===== config.mk =====
export PLATFORM = ihp-sg13g2
export DESIGN_NAME = adc_capture_ctrl
export DESIGN_NICKNAME = d
export VERILOG_FILES = /design/src/rtl/adc_capture_ctrl.sv
export SDC_FILE = /design/constraint.sdc
export NUM_CORES = 1
export LEC_CHECK = 0
export BUFFER_PORTS_ARGS = -buffer_cell sg13g2_buf_2
export CAP_MARGIN = 25
export CORE_MARGIN = 20
export CORE_UTILIZATION = 36
export DETAILED_ROUTE_END_ITERATION = 6
export SYNTH_ARGS = -nofsm -noshare
export SYNTH_HDL_FRONTEND = slang
export SYNTH_SLANG_ARGS = --single-unit

===== constraint.sdc =====
create_clock -name wb_clk_i -period 2.2 [get_ports wb_clk_i]
set_input_delay 0.22 -clock wb_clk_i [delete_from_list [all_inputs] [get_ports wb_clk_i]]
set_output_delay 0.22 -clock wb_clk_i [all_outputs]
set_load 0.1 [all_outputs]

===== src/rtl/adc_capture_ctrl.sv =====
// Triggered capture controller: streams samples into a circular RAM with pre/post
// trigger depth, then freezes and reports trigger and oldest-sample addresses.
module adc_capture_ctrl #(
   parameter int SAMPLE_WIDTH = 16,
   parameter int PTR_BITS     = 11
) (
   input  logic                    wb_clk_i,
   input  logic                    wb_rst_i,
   input  logic                    s_valid,
   input  logic [SAMPLE_WIDTH-1:0] s_data,
   input  logic                    arm,
   input  logic                    sw_trig,
   input  logic                    trig_en,
   input  logic                    trig_rising,
   input  logic [SAMPLE_WIDTH-1:0] trig_level,
   input  logic [PTR_BITS-1:0]     pre_count,
   input  logic [PTR_BITS-1:0]     post_count,
   output logic                    ram_we,
   output logic [PTR_BITS-1:0]     ram_addr,
   output logic [SAMPLE_WIDTH-1:0] ram_data,
   output logic                    busy,
   output logic                    done,
   output logic                    wrapped,
   output logic [PTR_BITS-1:0]     trig_ptr,
   output logic [PTR_BITS-1:0]     start_ptr
);
   localparam logic [PTR_BITS:0]   DEPTH_CNT = {1'b1, {PTR_BITS{1'b0}}};
   localparam logic [PTR_BITS-1:0] PTR_ONE   = {{(PTR_BITS-1){1'b0}}, 1'b1};

   typedef enum logic [2:0] {ST_IDLE, ST_PRE, ST_ARMED, ST_POST, ST_DONE} state_t;
   state_t state_reg, state_next;

   logic [PTR_BITS-1:0]            wr_ptr_reg, pre_cnt_reg, post_cnt_reg, post_left_reg;
   logic [PTR_BITS:0]              wr_count_reg, wr_count_next;
   logic                           prev_valid_reg, sw_pend_reg;
   logic signed [SAMPLE_WIDTH-1:0] prev_data_reg, cur_s, lvl_s;
   logic                           in_capture, can_trig, accept, level_hit, fire, full_next;

   assign cur_s      = $signed(s_data);
   assign lvl_s      = $signed(trig_level);
   assign in_capture = (state_reg == ST_PRE) || (state_reg == ST_ARMED) || (state_reg == ST_POST);
   assign can_trig   = (state_reg == ST_PRE) || (state_reg == ST_ARMED);
   // arm takes priority over a coincident sample, which is dropped
   assign accept     = s_valid && !arm && in_capture;

   // written count saturates at DEPTH so wrapped stays meaningful for long captures
   assign wr_count_next = (wr_count_reg == DEPTH_CNT) ? wr_count_reg : wr_count_reg + 1'b1;
   assign full_next     = (wr_count_next == DEPTH_CNT);

   always_comb begin
      level_hit = 1'b0;
      if (state_reg == ST_ARMED && trig_en && prev_valid_reg) begin
         if (trig_rising)
            level_hit = (prev_data_reg < lvl_s) && (cur_s >= lvl_s);
         else
            level_hit = (prev_data_reg > lvl_s) && (cur_s <= lvl_s);
      end
   end

   assign fire = accept && can_trig && (sw_pend_reg || level_hit);

   always_ff @(posedge wb_clk_i or posedge wb_rst_i) begin
      if (wb_rst_i)
         state_reg <= ST_IDLE;
      else
         state_reg <= state_next;
   end

   always_comb begin
      state_next = state_reg;
      if (arm) begin
         state_next = (pre_count == '0) ? ST_ARMED : ST_PRE;
      end else if (accept) begin
         case (state_reg)
            ST_PRE, ST_ARMED: begin
               if (fire)
                  state_next = (post_cnt_reg == '0) ? ST_DONE : ST_POST;
               else if (state_reg == ST_PRE && wr_count_next >= {1'b0, pre_cnt_reg})
                  state_next = ST_ARMED;
            end
            ST_POST: begin
               if (post_left_reg == PTR_ONE)
                  state_next = ST_DONE;
            end
            default: state_next = state_reg;
         endcase
      end
   end

   always_comb begin
      busy = 1'b0;
      done = 1'b0;
      case (state_reg)
         ST_PRE, ST_ARMED, ST_POST: busy = 1'b1;
         ST_DONE:                   done = 1'b1;
         default:                   busy = 1'b0;
      endcase
   end

   always_ff @(posedge wb_clk_i or posedge wb_rst_i) begin
      if (wb_rst_i) begin
         ram_we         <= 1'b0;
         ram_addr       <= '0;
         ram_data       <= '0;
         wrapped        <= 1'b0;
         trig_ptr       <= '0;
         start_ptr      <= '0;
         wr_ptr_reg     <= '0;
         wr_count_reg   <= '0;
         pre_cnt_reg    <= '0;
         post_cnt_reg   <= '0;
         post_left_reg  <= '0;
         prev_valid_reg <= 1'b0;
         prev_data_reg  <= '0;
         sw_pend_reg    <= 1'b0;
      end else begin
         ram_we <= accept;
         if (accept) begin
            ram_addr <= wr_ptr_reg;
            ram_data <= s_data;
         end
         if (arm) begin
            pre_cnt_reg    <= pre_count;
            post_cnt_reg   <= post_count;
            wr_ptr_reg     <= '0;
            wr_count_reg   <= '0;
            wrapped        <= 1'b0;
            prev_valid_reg <= 1'b0;
            sw_pend_reg    <= 1'b0;
         end else begin
            if (fire)
               sw_pend_reg <= 1'b0;
            else if (sw_trig && can_trig)
               sw_pend_reg <= 1'b1;
            if (accept) begin
               wr_ptr_reg     <= wr_ptr_reg + 1'b1;
               wr_count_reg   <= wr_count_next;
               prev_data_reg  <= cur_s;
               prev_valid_reg <= 1'b1;
               if (full_next)
                  wrapped <= 1'b1;
            end
            if (fire) begin
               trig_ptr      <= wr_ptr_reg;
               post_left_reg <= post_cnt_reg;
            end else if (accept && state_reg == ST_POST) begin
               post_left_reg <= post_left_reg - 1'b1;
            end
            // oldest valid sample is the next write slot once the buffer has wrapped
            if (accept && state_next == ST_DONE)
               start_ptr <= (wrapped || full_next) ? wr_ptr_reg + 1'b1 : '0;
         end
      end
   end
endmodule


### Yosys cells after proc, flatten, opt, wreduce, memory -nomap -nowiden

Cells that the tools add are included.

* register bits after elaboration: 128
* word-level logic and storage cells: 90
* output and inout port bits: 53
* memory bits (read-only): 0
* bits of input ports: 61
* latch bits: 0
* RAM bits: 0
* memories: 0

* $lt $le $gt $ge: 5
* equality and inequality tests: 8
* reductions and logical operators: 30
* muxes and demuxes: 28
* bitwise gates (word level): 1
* div/mod/pow operators: 0
* shifts and indexed selects: 0
* $add $sub $neg: 3
* multiply operators: 0

Operators by type and width (number)
* $mux W11: 5
* $mux W12: 3
* $eq A12 B12 Y1 const B: 2
* $logic_not A11 Y1: 2
* $mux W3: 6
* $ge A16 B16 Y1: 1
* $gt A16 B16 Y1: 1
* $le A16 B16 Y1: 1
* $lt A16 B16 Y1: 1
* $add A12 B1 Y12 const B: 1
* $ge A12 B11 Y1: 1
* $logic_and A1 B1 Y1: 12
* $mux W1: 12
* $add A11 B1 Y11 const B: 1
* $eq A11 B1 Y1 const B: 1
* $sub A11 B1 Y11 const B: 1
* $reduce_and A2 Y1: 5
* $eq A3 B2 Y1 const B: 2
* $eq A3 B3 Y1 const B: 2
* $pmux W3 S2: 1
* $reduce_bool A2 Y1: 3
* $logic_or A1 B1 Y1: 4
* $eq A3 B1 Y1 const B: 1
* $reduce_bool A3 Y1: 1
* 5 further kinds: 5

### Longest topological paths before layout

Gate-level depths: netlist of the first run.

* depth after elaboration: 13
* depth in mapped cells: 14
* gate-level depth less buffers: 9

### Least setup slack after synthesis of the first run

Ideal clock, no wire load.

* path kind: flip-flop to flip-flop
* start: reg prev_data_reg[13]
* end: reg trig_ptr[0]
* buffers on the path: 3
* path slack: 199 ps
* library setup time: 126 ps
* stages on the path, launching flop included: 13
* arrival: 1875 ps
* clock period less this slack: 2001 ps
* data required time: 2074 ps
* path through: dfrbpq_1 > xnor2_1 > and4_1 > nand2b_1 > a22oi_1 > nand3_1 > a22oi_1 > and4_1 > buf_4 > or2_1 > buf_8 > buf_8 > mux2_1

* longest elaborated chain between the ends: 7
* elaborated cells between the ends (all ways): 9
* classes of those cells: order compare (2); mux (2); reduce/logical (5)

RTL lines
* start, declared: line 36 `logic signed [SAMPLE_WIDTH-1:0] prev_data_reg, cur_s, lvl_s;`
* start signal, assigned: line 138 `prev_data_reg <= cur_s;`
* $gt A16 B16 Y1 or $lt A16 B16 Y1 (tied branches): line 56, 54
* $logic_and A1 B1 Y1, on equally long branches: line 56, 54
* $mux W1 *: line 53 `if (trig_rising)`
* $mux W1 *: line 52 `if (state_reg == ST_ARMED && trig_en && prev_valid_reg) begin`
* $logic_or A1 B1 Y1 *: line 60 `assign fire = accept && can_trig && (sw_pend_reg || level_hit);`
* $logic_and A1 B1 Y1 *: line 60
* $reduce_and A2 Y1 (no source line) *
* end signal, assigned: line 144 `trig_ptr <= wr_ptr_reg;`
* end, declared: line 24 `output logic [PTR_BITS-1:0] trig_ptr,`

Mark *: on every way between the ends. The rest lies on a longest branch, timed or not.
A chain may end at the register's enable or synchronous reset.

### Worst setup path after layout of the first run

* start: reg prev_data_reg[10]
* end: reg post_left_reg[3]

* longest elaborated chain between the ends: 8
* elaborated cells between the ends (all ways): 11
* classes of those cells: order compare (2); mux (3); reduce/logical (6)

RTL lines
* $gt A16 B16 Y1 or $lt A16 B16 Y1 (tied branches): line 56, 54
* $logic_and A1 B1 Y1, on equally long branches: line 56, 54
* $mux W1 *: line 53
* $mux W1 *: line 52
* $logic_or A1 B1 Y1 *: line 60
* $logic_and A1 B1 Y1 *: line 60
* $reduce_bool A2 Y1 (no source line)
* $reduce_and A2 Y1 (no source line)
* end signal, assigned: line 145 `post_left_reg <= post_cnt_reg;`
* end signal, assigned: line 147 `post_left_reg <= post_left_reg - 1'b1;`
* end, declared: line 33 `logic [PTR_BITS-1:0] wr_ptr_reg, pre_cnt_reg, post_cnt_reg, post_left_reg;`

Marked as above.

==> results of run 1 <==
-- routing by layer --
| layer | track usage | wire, um | up-vias |
|---|---|---|---|
| Metal5 | 0 | 0 | - |
| Metal4 | 0 | 399 | 0 |
| Metal3 | 0.109 | 11000 | 84 |
| Metal1 | - | - | 2742 |
| Metal2 | 0.153 | 12000 | 2325 |
-- report_power, final --
part	internal, mW	switching, mW
logic	0.354	0.570
registers	3.04	0.139
clock network	1.09	0.572
total	4.48	1.28
-- worst min-delay path, delay by kind of cell --
| kind | cells | cell delay (ps) |
|---|---|---|
| buf+inv | 1 | 60 |
| simple gates | 1 | 40 |
| compound gates | 1 | 40 |
-- metrics by stage --
| stage | std cells | cell area (sq um) | setup WS, ps |
|---|---|---|---|
| floorplan | 689 | 11700 | 199 |
| global placement | 813 | 12700 | 135 |
| detailed placement | 813 | 12700 | 102 |
| CTS | 830 | 13400 | 215 |
| global route | 830 | 13400 | 46.7 |
| finish | 830 | 13400 | 229 |
-- cells by family (layout without fill, tap and decap cells) --
group	after synthesis	in the layout	share of synthesized area
DFF	112	112	0.470
muxes	68	68	0.106
buffers and inverters	76	217	0.0533
AOI/OAI and AO/OA	104	104	0.0924
and+or+nand+nor	273	273	0.209
xor gates and xnor gates	56	56	0.0696
-- worst paths after layout --
| check | cells past startpoint | to | from | slack [ps] |
|---|---|---|---|---|
| worst max-delay path | 9 | post_left_reg[3] | prev_data_reg[10] | 230 |
| max in group asynchronous | 4 | ram_addr[6] | wb_rst_i | 1440 |
| worst min register to register | 2 | ram_addr[8] | ram_addr[8] | 280 |
| min in group asynchronous | 2 | post_left_reg[8] | wb_rst_i | 230 |
| worst min-delay path | 3 | pre_cnt_reg[8] | pre_count[8] | 90 |
| worst max register to register | 9 | post_left_reg[3] | prev_data_reg[10] | 230 |
-- cell usage after synthesis (all sizes together), types with 11 or more instances --
library cell / number
nand2: 39
nor2: 67
xor2: 19
mux2: 68
inv: 35
nor4: 15
a221oi: 16
nor3: 22
a21oi: 24
nand3: 21
nand4: 14
nand2b: 37
dfrbpq: 112
buf: 41
o21ai: 47
xnor2: 37
nor2b: 25
and2: 11
-- area by class of cell --
cell class | count | area [sq um] | share of cell area
clock buffer | 17 | 749 | 0.0559
inverter | 35 | 198 | 0.0148
multi-input combinational | 501 | 5570 | 0.415
sequential | 112 | 5490 | 0.409
timing repair buffer | 165 | 1400 | 0.105
==> impl_metrics.env, run 1 <==
export IMPL_synth_area_leaders="dfrbpq_1 (47%), mux2_1 (11%), xnor2_1 (4.6%), nor2_1 (4.2%), o21ai_1 (3.7%)"
export IMPL_crit_arrival_ps=2150
export IMPL_slew_violations=0
export IMPL_wl_um=23400
export IMPL_grt_overflow_total=0
export IMPL_status="finished, violations left"
export IMPL_worst_slew_pin_slew_ps=267
export IMPL_cts_tree="done"
export IMPL_antenna_cells=0
export IMPL_yosysTopAreaCell="dfrbpq_1"
export IMPL_grt_max_degree=17
export IMPL_final_common_cell="buf_2"
export IMPL_path_cells="xnor2_1 -> nand4_1 -> a21oi_1 -> nand3_1 -> a22oi_1 -> and4_1 -> or2_1 -> buf_1 -> mux2_1"
export IMPL_slew_headroom=0.893
export IMPL_peakVddDrop_v=0.00217
export IMPL_finalSetupViolCount=0
export IMPL_io_buffers=113
export IMPL_grt_total_usage=0.0644
export IMPL_grt_pass1_vias=5343
export IMPL_synth_nets=750
export IMPL_largest_reg_flops=15
export IMPL_holdWs_ps=88.8
export IMPL_critPathLaunchType="flop"
export IMPL_path_max_fanout=8
export IMPL_synth_cell_types=34
export IMPL_synthToLayoutAreaGrowth_pct=14.8
export IMPL_cts_made_buffers=17
export IMPL_powerDensity_nw_per_um2=430
export IMPL_min_path_type="in -> reg"
export IMPL_dr_pass1_iters=4
export IMPL_n_tap_cell=0
export IMPL_synth_ff_type="dfrbpq_1"
export IMPL_syn_instance_count=689
export IMPL_setup_tns_ps=0
export IMPL_initial_utilization=0.374
export IMPL_ys_seq_area_frac=0.470
export IMPL_clkLatencyLatePin_ps=310
export IMPL_finalHoldViolations=0
export IMPL_htree_levels=4
export IMPL_antenna_found_initial=0
export IMPL_vias=5151
export IMPL_drive_above_1_share=0.166
export IMPL_hold_buffers=0
export IMPL_clkTransAtPathRegs_ps=30
export IMPL_fill_cells=1925
export IMPL_path_delay_family="simple AND/OR/NAND/NOR gates"
export IMPL_netlist_area_sq_um=11700
export IMPL_fin_crit_ps=1970
export IMPL_synth_warnings=1
export IMPL_gp_congestion=0.541
export IMPL_drtIter0Drc=227
export IMPL_routedWlPerCell_um=28.2
export IMPL_core_sq_um=31200
export IMPL_chipWidth_um=220
export IMPL_period_share=0.896
export IMPL_cts_setup_buffers=0
export IMPL_syn_avg_cell_area_sq_um=17.0
export IMPL_dpl_hpwl_um=18500
export IMPL_violations="max-fanout violations"
export IMPL_post_route_drc_count=0
export IMPL_cts_resized_gates=0
export IMPL_final_cell_mix="buf_2 (113), dfrbpq_1 (112), mux2_1 (68)"
export IMPL_grt_pass1_wl_um=35800
export IMPL_cap_violations=0
export IMPL_power_mw=5.77
export IMPL_cts_buffer_depth=2
export IMPL_die_y_um=220
export IMPL_cp_slowest_cell="buf_1"
export IMPL_rsz0062_at_grt="no"
export IMPL_die_area_sq_um=48500
export IMPL_synth_top_area_frac=0.470
export IMPL_leakagePower_nw=1180
export IMPL_timing_worst_setup_path_type="reg -> reg"
export IMPL_critPathMaxStageDelay_ps=260
export IMPL_final_util=0.429
export IMPL_cp_num_buf_inv=1
export IMPL_avgViaCountPerCell=6.21
export IMPL_nets=893
export IMPL_root_buffer="buf_8"
export IMPL_ios=114
export IMPL_worst_ep_required_time_ps=2380
export IMPL_clock_fmax_mhz=507
export IMPL_drv_fanout=1
export IMPL_fin_worst_skew_ps=10.3
export IMPL_antenna_left=0
export IMPL_critPathCaptureType="flop"
export IMPL_synth_seq_cells=112
export IMPL_rows=46
export IMPL_cts_sinks=112
Power figures use the tool's default switching activity.
==> run 2: changes to the inputs <==
Settings changed: ABC_AREA set to 1.
==> run 2 against run 1 <==
Effect of this change:
- the flow still finishes with violations (max-fanout violations)
- setup slack better by 11 ps
- register-to-register slack about the same
- sequential share of layout area up 2.1 points
- non-clock buffer count unchanged
- global-route usage up 0.11 points
- via count up 0.39%
- total power up 1.2%
- die area down 6.4%
- final cell count up 10%
- critical path depth up 9
- maximum frequency up 0.54%
- flip-flop and latch count unchanged
- largest cell class is now sequential cells
- highest routed layer unchanged
==> impl_metrics.env, run 2 <==
export IMPL_antenna_left=0
export IMPL_worst_ep_required_time_ps=2360
export IMPL_seqPwrFrac=0.540
export IMPL_clkLatencyLatePin_ps=300
export IMPL_fill_cells=1829
export IMPL_clockPowerShare=0.284
export IMPL_p_int_mw=4.44
export IMPL_cts_tree="done"
export IMPL_startpoint="prev_data_reg[9]"
export IMPL_wl_um=21900
export IMPL_final_common_cell="nand2_1"
export IMPL_crit_arrival_ps=2120
export IMPL_rows=45
export IMPL_synthToLayoutAreaGrowth_pct=18.4
export IMPL_r2r_end="trig_ptr[8]"
export IMPL_final_cell_mix="nand2_1 (155), inv_1 (116), buf_2 (115)"
export IMPL_timing_worst_setup_path_type="reg -> reg"
export IMPL_reg2reg_depth=18
export IMPL_avgViaCountPerCell=5.66
export IMPL_htree_levels=4
export IMPL_fin_crit_ps=1960
export IMPL_status="finished, violations left"
export IMPL_slew_headroom=0.886
export IMPL_synthTopCellsByCount="nand2_1 (155), inv_1 (117), dfrbpq_1 (112), o21ai_1 (93), nor2_1 (71)"
export IMPL_gp_congestion=0.536
export IMPL_violations="max-fanout violations"
export IMPL_post_route_drc_count=0
export IMPL_synth_cell_types=32
export IMPL_cts_made_buffers=17
export IMPL_r2r_start="prev_data_reg[9]"
export IMPL_wirelength_metal2_um=11000
export IMPL_powerDensity_nw_per_um2=458
export IMPL_finalHoldViolations=0
export IMPL_synth_ff_type="dfrbpq_1"
export IMPL_synth_seq_cells=112
export IMPL_comb_power_share=0.177
export IMPL_seq_area_sq_um=5490
export IMPL_clkTransAtPathRegs_ps=30
export IMPL_grt_max_degree=17
export IMPL_cts_setup_buffers=0
export IMPL_yosysTopAreaCell="dfrbpq_1"
export IMPL_regToRegSetupSlack_ps=240
export IMPL_setup_tns_ps=0
export IMPL_rsz0062_at_grt="no"
export IMPL_synth_warnings=1
export IMPL_drive_above_1_share=0.175
export IMPL_synth_top_area_frac=0.510
export IMPL_synth_most_common_cell="nand2_1"
export IMPL_worst_slew_pin_slew_ps=287
export IMPL_netlist_area_sq_um=10800
export IMPL_path_max_fanout=7
export IMPL_cts_buffer_depth=2
export IMPL_ios=114
export IMPL_synth_nets=815
export IMPL_largest_reg_flops=15
export IMPL_chipWidth_um=213
export IMPL_fin_worst_skew_ps=5.19
export IMPL_critical_path_endpoint="trig_ptr[8]"
export IMPL_period_share=0.891
export IMPL_n_tap_cell=0
export IMPL_cap_violations=0
export IMPL_slew_violations=0
export IMPL_syn_instance_count=754
export IMPL_clock_fmax_mhz=510
export IMPL_syn_avg_cell_area_sq_um=14.3
export IMPL_multi_input_area_sq_um=4400
export IMPL_cts_sinks=112
export IMPL_grt_pass1_wl_um=33700
export IMPL_topRoutingLayerUsed="Metal4"
export IMPL_nets=977
export IMPL_io_buffers=113
export IMPL_grt_overflow_total=0
export IMPL_dpl_hpwl_um=17800
export IMPL_peakVddDrop_v=0.00622
export IMPL_routed_wl_metal4_um=477
export IMPL_antenna_found_initial=0
export IMPL_core_sq_um=29300
export IMPL_min_path_type="in -> reg"
export IMPL_leakagePower_nw=1090
export IMPL_root_buffer="buf_8"
export IMPL_ys_seq_area_frac=0.510
export IMPL_drv_fanout=1
export IMPL_antenna_cells=0
export IMPL_die_y_um=213
export IMPL_drtIter0Drc=231
export IMPL_finalSetupViolCount=0
export IMPL_critPathLaunchType="flop"
export IMPL_grt_pass1_vias=5309
export IMPL_grt_total_usage=0.0655
export IMPL_die_area_sq_um=45300
export IMPL_p_switching_mw=1.40
export IMPL_vias=5171
export IMPL_dr_pass1_iters=4
export IMPL_critPathCaptureType="flop"
export IMPL_synth_area_leaders="dfrbpq_1 (51%), nand2_1 (10%), o21ai_1 (7.8%), inv_1 (5.9%), nor2_1 (4.8%)"
export IMPL_routedWlPerCell_um=24.0
export IMPL_swShare=0.240
export IMPL_holdWs_ps=89.2
export IMPL_wl_metal3_um=10400
export IMPL_initial_utilization=0.367
[run 2: cells by family after synthesis]
kind of cell,count (synthesis),share of synthesized area
multiplexers,4,0.00674
flip-flops,112,0.510
XOR/XNOR,17,0.0229
AND/OR/NAND/NOR,319,0.240
buffers and inverters,144,0.0829
AO/OA/AOI/OAI,158,0.138
[run 2: metal layers]
| layer | GRT usage | vias up |
|---|---|---|
| Metal2 | 0.155 | 2277 |
| Metal1 | - | 2838 |
| Metal3 | 0.112 | 56 |
| Metal4 | 0 | 0 |
| Metal5 | 0 | - |
[run 2: how the worst min path moves through the flow]
| stage | end | slack [ps] | cells past startpoint | startpoint |
|---|---|---|---|---|
| after CTS | post_cnt_reg[10] | 60 | 3 | post_count[10] |
| after detailed placement | trig_ptr[4] | 280 | 2 | trig_ptr[4] |
| after global routing | post_cnt_reg[10] | 60 | 3 | post_count[10] |
| final | post_cnt_reg[5] | 90 | 3 | post_count[5] |
| after floorplan | sw_pend_reg | 270 | 2 | sw_pend_reg |
| after global placement | trig_ptr[5] | 280 | 2 | trig_ptr[5] |
[run 2: per-stage QoR]
step                 util  setup WS [ps]  std cells  power, mW  instance area [sq um]
CTS                 0.434            142        914       5.89                  12700
global route        0.435           21.6        914       6.05                  12700
detailed placement  0.409           74.9        897       4.20                  12000
floorplan               -           96.3        754       3.94                  10800
global placement    0.408            150        895       4.19                  12000
finish              0.435            239        914       5.84                  12700
[run 2: what timing repair did]
item / 4_1_cts / 5_1_grt
gates resized for setup: 0 / 1
setup endpoints to repair: 0 / 8
hold buffers: 0 / 0
[run 2: power by group through the flow]
stage / registers, mW / logic (mW) / clock network (mW)
2_1_floorplan: 3.51 / 0.430 / 0
3_3_place_gp: 3.18 / 1.02 / 0
3_5_place_dp: 3.18 / 1.03 / 0
4_1_cts: 3.15 / 1.03 / 1.70
5_1_grt: 3.17 / 1.12 / 1.76
6_report: 3.15 / 1.03 / 1.65
[run 2: worst max-delay path, stage by stage, from the launching register on]
cell      delay, ps
dfrbpq_1        200
inv_1            80
o21ai_1          90
nor4_2          130
nand2_1         110
nor2b_1          70
nand2_1          60
nand2_1          40
nand2_1          60
nand2_1          50
nand2_1          50
nand2_1          50
nand3_1         100
nand2_1          60
nand2_1         210
buf_8           150
buf_4            80
buf_1           120
o21ai_1         130
[run 2: layout make-up]
| cell class | instances | share of cell area |
|---|---|---|
| inverters | 122 | 0.0533 |
| repair buffers | 165 | 0.112 |
| flip-flops and latches | 112 | 0.431 |
| multi-input cells | 498 | 0.345 |
| clock buffers | 17 | 0.0588 |
==> run 3: changes to the inputs <==
Settings changed: CORE_ASPECT_RATIO set to 0.8, CORE_MARGIN 20 to not set.
==> run 3 against run 2 <==
Effect of this change:
- the run still ends with max-fanout violations unresolved
- hold slack got worse by 6.3 ps
- largest power group unchanged
- via count decreased by 0.35%
- critical path depth unchanged
- critical path type unchanged
- first-iteration DRC count increased by 24%
- cell area decreased by 0.13%
- total power about the same
- register-to-register slack improved by 20 ps
- critical endpoint is now start_ptr[7]
- sequential share of layout area increased by 0.055 points
==> impl_metrics.env, run 3 (synthesized netlist as in run 2, its figures left out) <==
export IMPL_fill_cells=1814
export IMPL_die_area_sq_um=43300
export IMPL_period_share=0.884
export IMPL_min_path_type="in -> reg"
export IMPL_grt_max_degree=17
export IMPL_path_max_fanout=8
export IMPL_p_switching_mw=1.40
export IMPL_wirelength_metal2_um=9980
export IMPL_cp_slowest_cell="dfrbpq_1"
export IMPL_io_buffers=113
export IMPL_dpl_hpwl_um=17700
export IMPL_p_int_mw=4.43
export IMPL_clkTransAtPathRegs_ps=30
export IMPL_wl_um=21600
export IMPL_path_cells="inv_1 -> o21ai_1 -> nor4_2 -> nand2_1 -> nor2b_1 -> nand2_1 -> nand2_1 -> nand2_1 -> nand2_1 -> nand2_1 -> nand2_1 -> nand3_1 -> nand2_1 -> nand4_1 -> nand2b_1 -> nand2_2 -> buf_2 -> o21ai_1"
export IMPL_critPathCaptureType="flop"
export IMPL_status="finished, violations left"
export IMPL_cts_buffer_depth=2
export IMPL_wl_metal3_um=11400
export IMPL_slew_headroom=0.874
export IMPL_cts_tree="done"
export IMPL_worst_ep_required_time_ps=2370
export IMPL_worst_slew_pin_slew_ps=315
export IMPL_grt_pass1_vias=5484
export IMPL_n_tap_cell=0
export IMPL_antenna_cells=0
export IMPL_nets=974
export IMPL_finalHoldViolations=0
export IMPL_slew_violations=0
export IMPL_cts_made_buffers=17
export IMPL_peakVddDrop_v=0.00790
export IMPL_routed_wl_metal4_um=192
export IMPL_seqPwrFrac=0.542
export IMPL_dr_pass1_iters=4
export IMPL_holdWs_ps=82.8
export IMPL_initial_utilization=0.369
export IMPL_root_buffer="buf_8"
export IMPL_setup_tns_ps=0
export IMPL_critPathLaunchType="flop"
export IMPL_grt_overflow_total=0
export IMPL_final_cell_mix="nand2_1 (154), inv_1 (116), buf_2 (116)"
export IMPL_antenna_left=0
export IMPL_vias=5153
export IMPL_clock_fmax_mhz=514
export IMPL_clockPowerShare=0.283
export IMPL_routedWlPerCell_um=23.7
export IMPL_grt_pass1_wl_um=33800
export IMPL_rsz0062_at_grt="no"
export IMPL_die_y_um=190
export IMPL_gp_congestion=0.496
export IMPL_powerDensity_nw_per_um2=458
export IMPL_post_route_drc_count=0
export IMPL_cts_setup_buffers=0
export IMPL_crit_arrival_ps=2110
export IMPL_path_delay_family="simple AND/OR/NAND/NOR gates"
export IMPL_rows=40
export IMPL_final_common_cell="nand2_1"
export IMPL_topRoutingLayerUsed="Metal4"
export IMPL_finalSetupViolCount=0
export IMPL_fin_crit_ps=1940
export IMPL_cp_num_buf_inv=2
export IMPL_chipWidth_um=228
export IMPL_leakagePower_nw=1090
export IMPL_drv_fanout=1
export IMPL_cts_resized_gates=0
export IMPL_hold_buffers=0
export IMPL_antenna_found_initial=0
export IMPL_avgViaCountPerCell=5.66
export IMPL_violations="max-fanout violations"
export IMPL_htree_levels=4
export IMPL_critPathMaxStageDelay_ps=200
export IMPL_swShare=0.239
export IMPL_drive_above_1_share=0.178
export IMPL_comb_power_share=0.175
export IMPL_cpMostUsedCell="nand2_1"
export IMPL_fin_worst_skew_ps=5.13
export IMPL_synthToLayoutAreaGrowth_pct=18.2
export IMPL_cts_sinks=112
export IMPL_timing_worst_setup_path_type="reg -> reg"
export IMPL_largest_reg_flops=15
export IMPL_ios=114
export IMPL_drtIter0Drc=286
export IMPL_grt_total_usage=0.0668
export IMPL_cap_violations=0
export IMPL_core_sq_um=29200
export IMPL_clkLatencyLatePin_ps=300
-- run 3: cell count changes in the layout (fill, tap and decap cells not counted) --
| cell | delta |
|---|---|
| buf_1 | -4 |
| buf_2 | +1 |
| nand2_1 | -1 |
| nand2_2 | +1 |
-- run 3: per-layer routing --
layer	vias up	track usage
Metal1	2828	-
Metal3	46	0.129
Metal4	0	0
Metal2	2279	0.138
Metal5	-	0
-- run 3: path summary, 6_finish.rpt --
path | from | to | slack, ps | cells past startpoint
min in group asynchronous | wb_rst_i | wrapped | 200 | 2
hold reg to reg | trig_ptr[2] | trig_ptr[2] | 290 | 2
setup / recovery | prev_data_reg[9] | start_ptr[7] | 260 | 18
hold / removal | post_count[5] | post_cnt_reg[5] | 80 | 3
max in group asynchronous | wb_rst_i | trig_ptr[5] | 1340 | 5
setup reg to reg | prev_data_reg[9] | start_ptr[7] | 260 | 18
-- run 3: layout make-up --
| type | instances | area [sq um] | area share |
|---|---|---|---|
| clock buffer | 17 | 749 | 0.0589 |
| sequential | 112 | 5490 | 0.431 |
| timing repair buffer | 162 | 1410 | 0.111 |
| multi-input combinational | 498 | 4400 | 0.346 |
| inverter | 122 | 679 | 0.0533 |
-- run 3: through the flow --
step	power, mW	utilization	cells	setup WS (ps)	area [sq um]
global placement	4.20	0.410	894	72.8	12000
detailed placement	4.20	0.410	894	71.9	12000
CTS	5.87	0.436	911	175	12700
finish	5.83	0.436	911	256	12700
global route	6.04	0.436	911	22.4	12700
floorplan	3.94	-	754	96.3	10800
-- run 3: worst register-to-register path, stage by stage (launching register included) --
cell      delay (ps)
dfrbpq_1         200
inv_1             70
o21ai_1          100
nor4_2           130
nand2_1          100
nor2b_1           70
nand2_1           70
nand2_1           40
nand2_1           70
nand2_1           50
nand2_1           50
nand2_1           40
nand3_1          130
nand2_1           90
nand4_1          160
nand2b_1         120
nand2_2          100
buf_2            140
o21ai_1           90
-- run 3: power by group through the flow --
stage	sequential [mW]	clock, mW	combinational [mW]
after floorplan	3.51	0	0.430
after CTS	3.16	1.68	1.02
after global routing	3.18	1.75	1.11
after global placement	3.18	0	1.01
final	3.16	1.65	1.02
after detailed placement	3.18	0	1.02
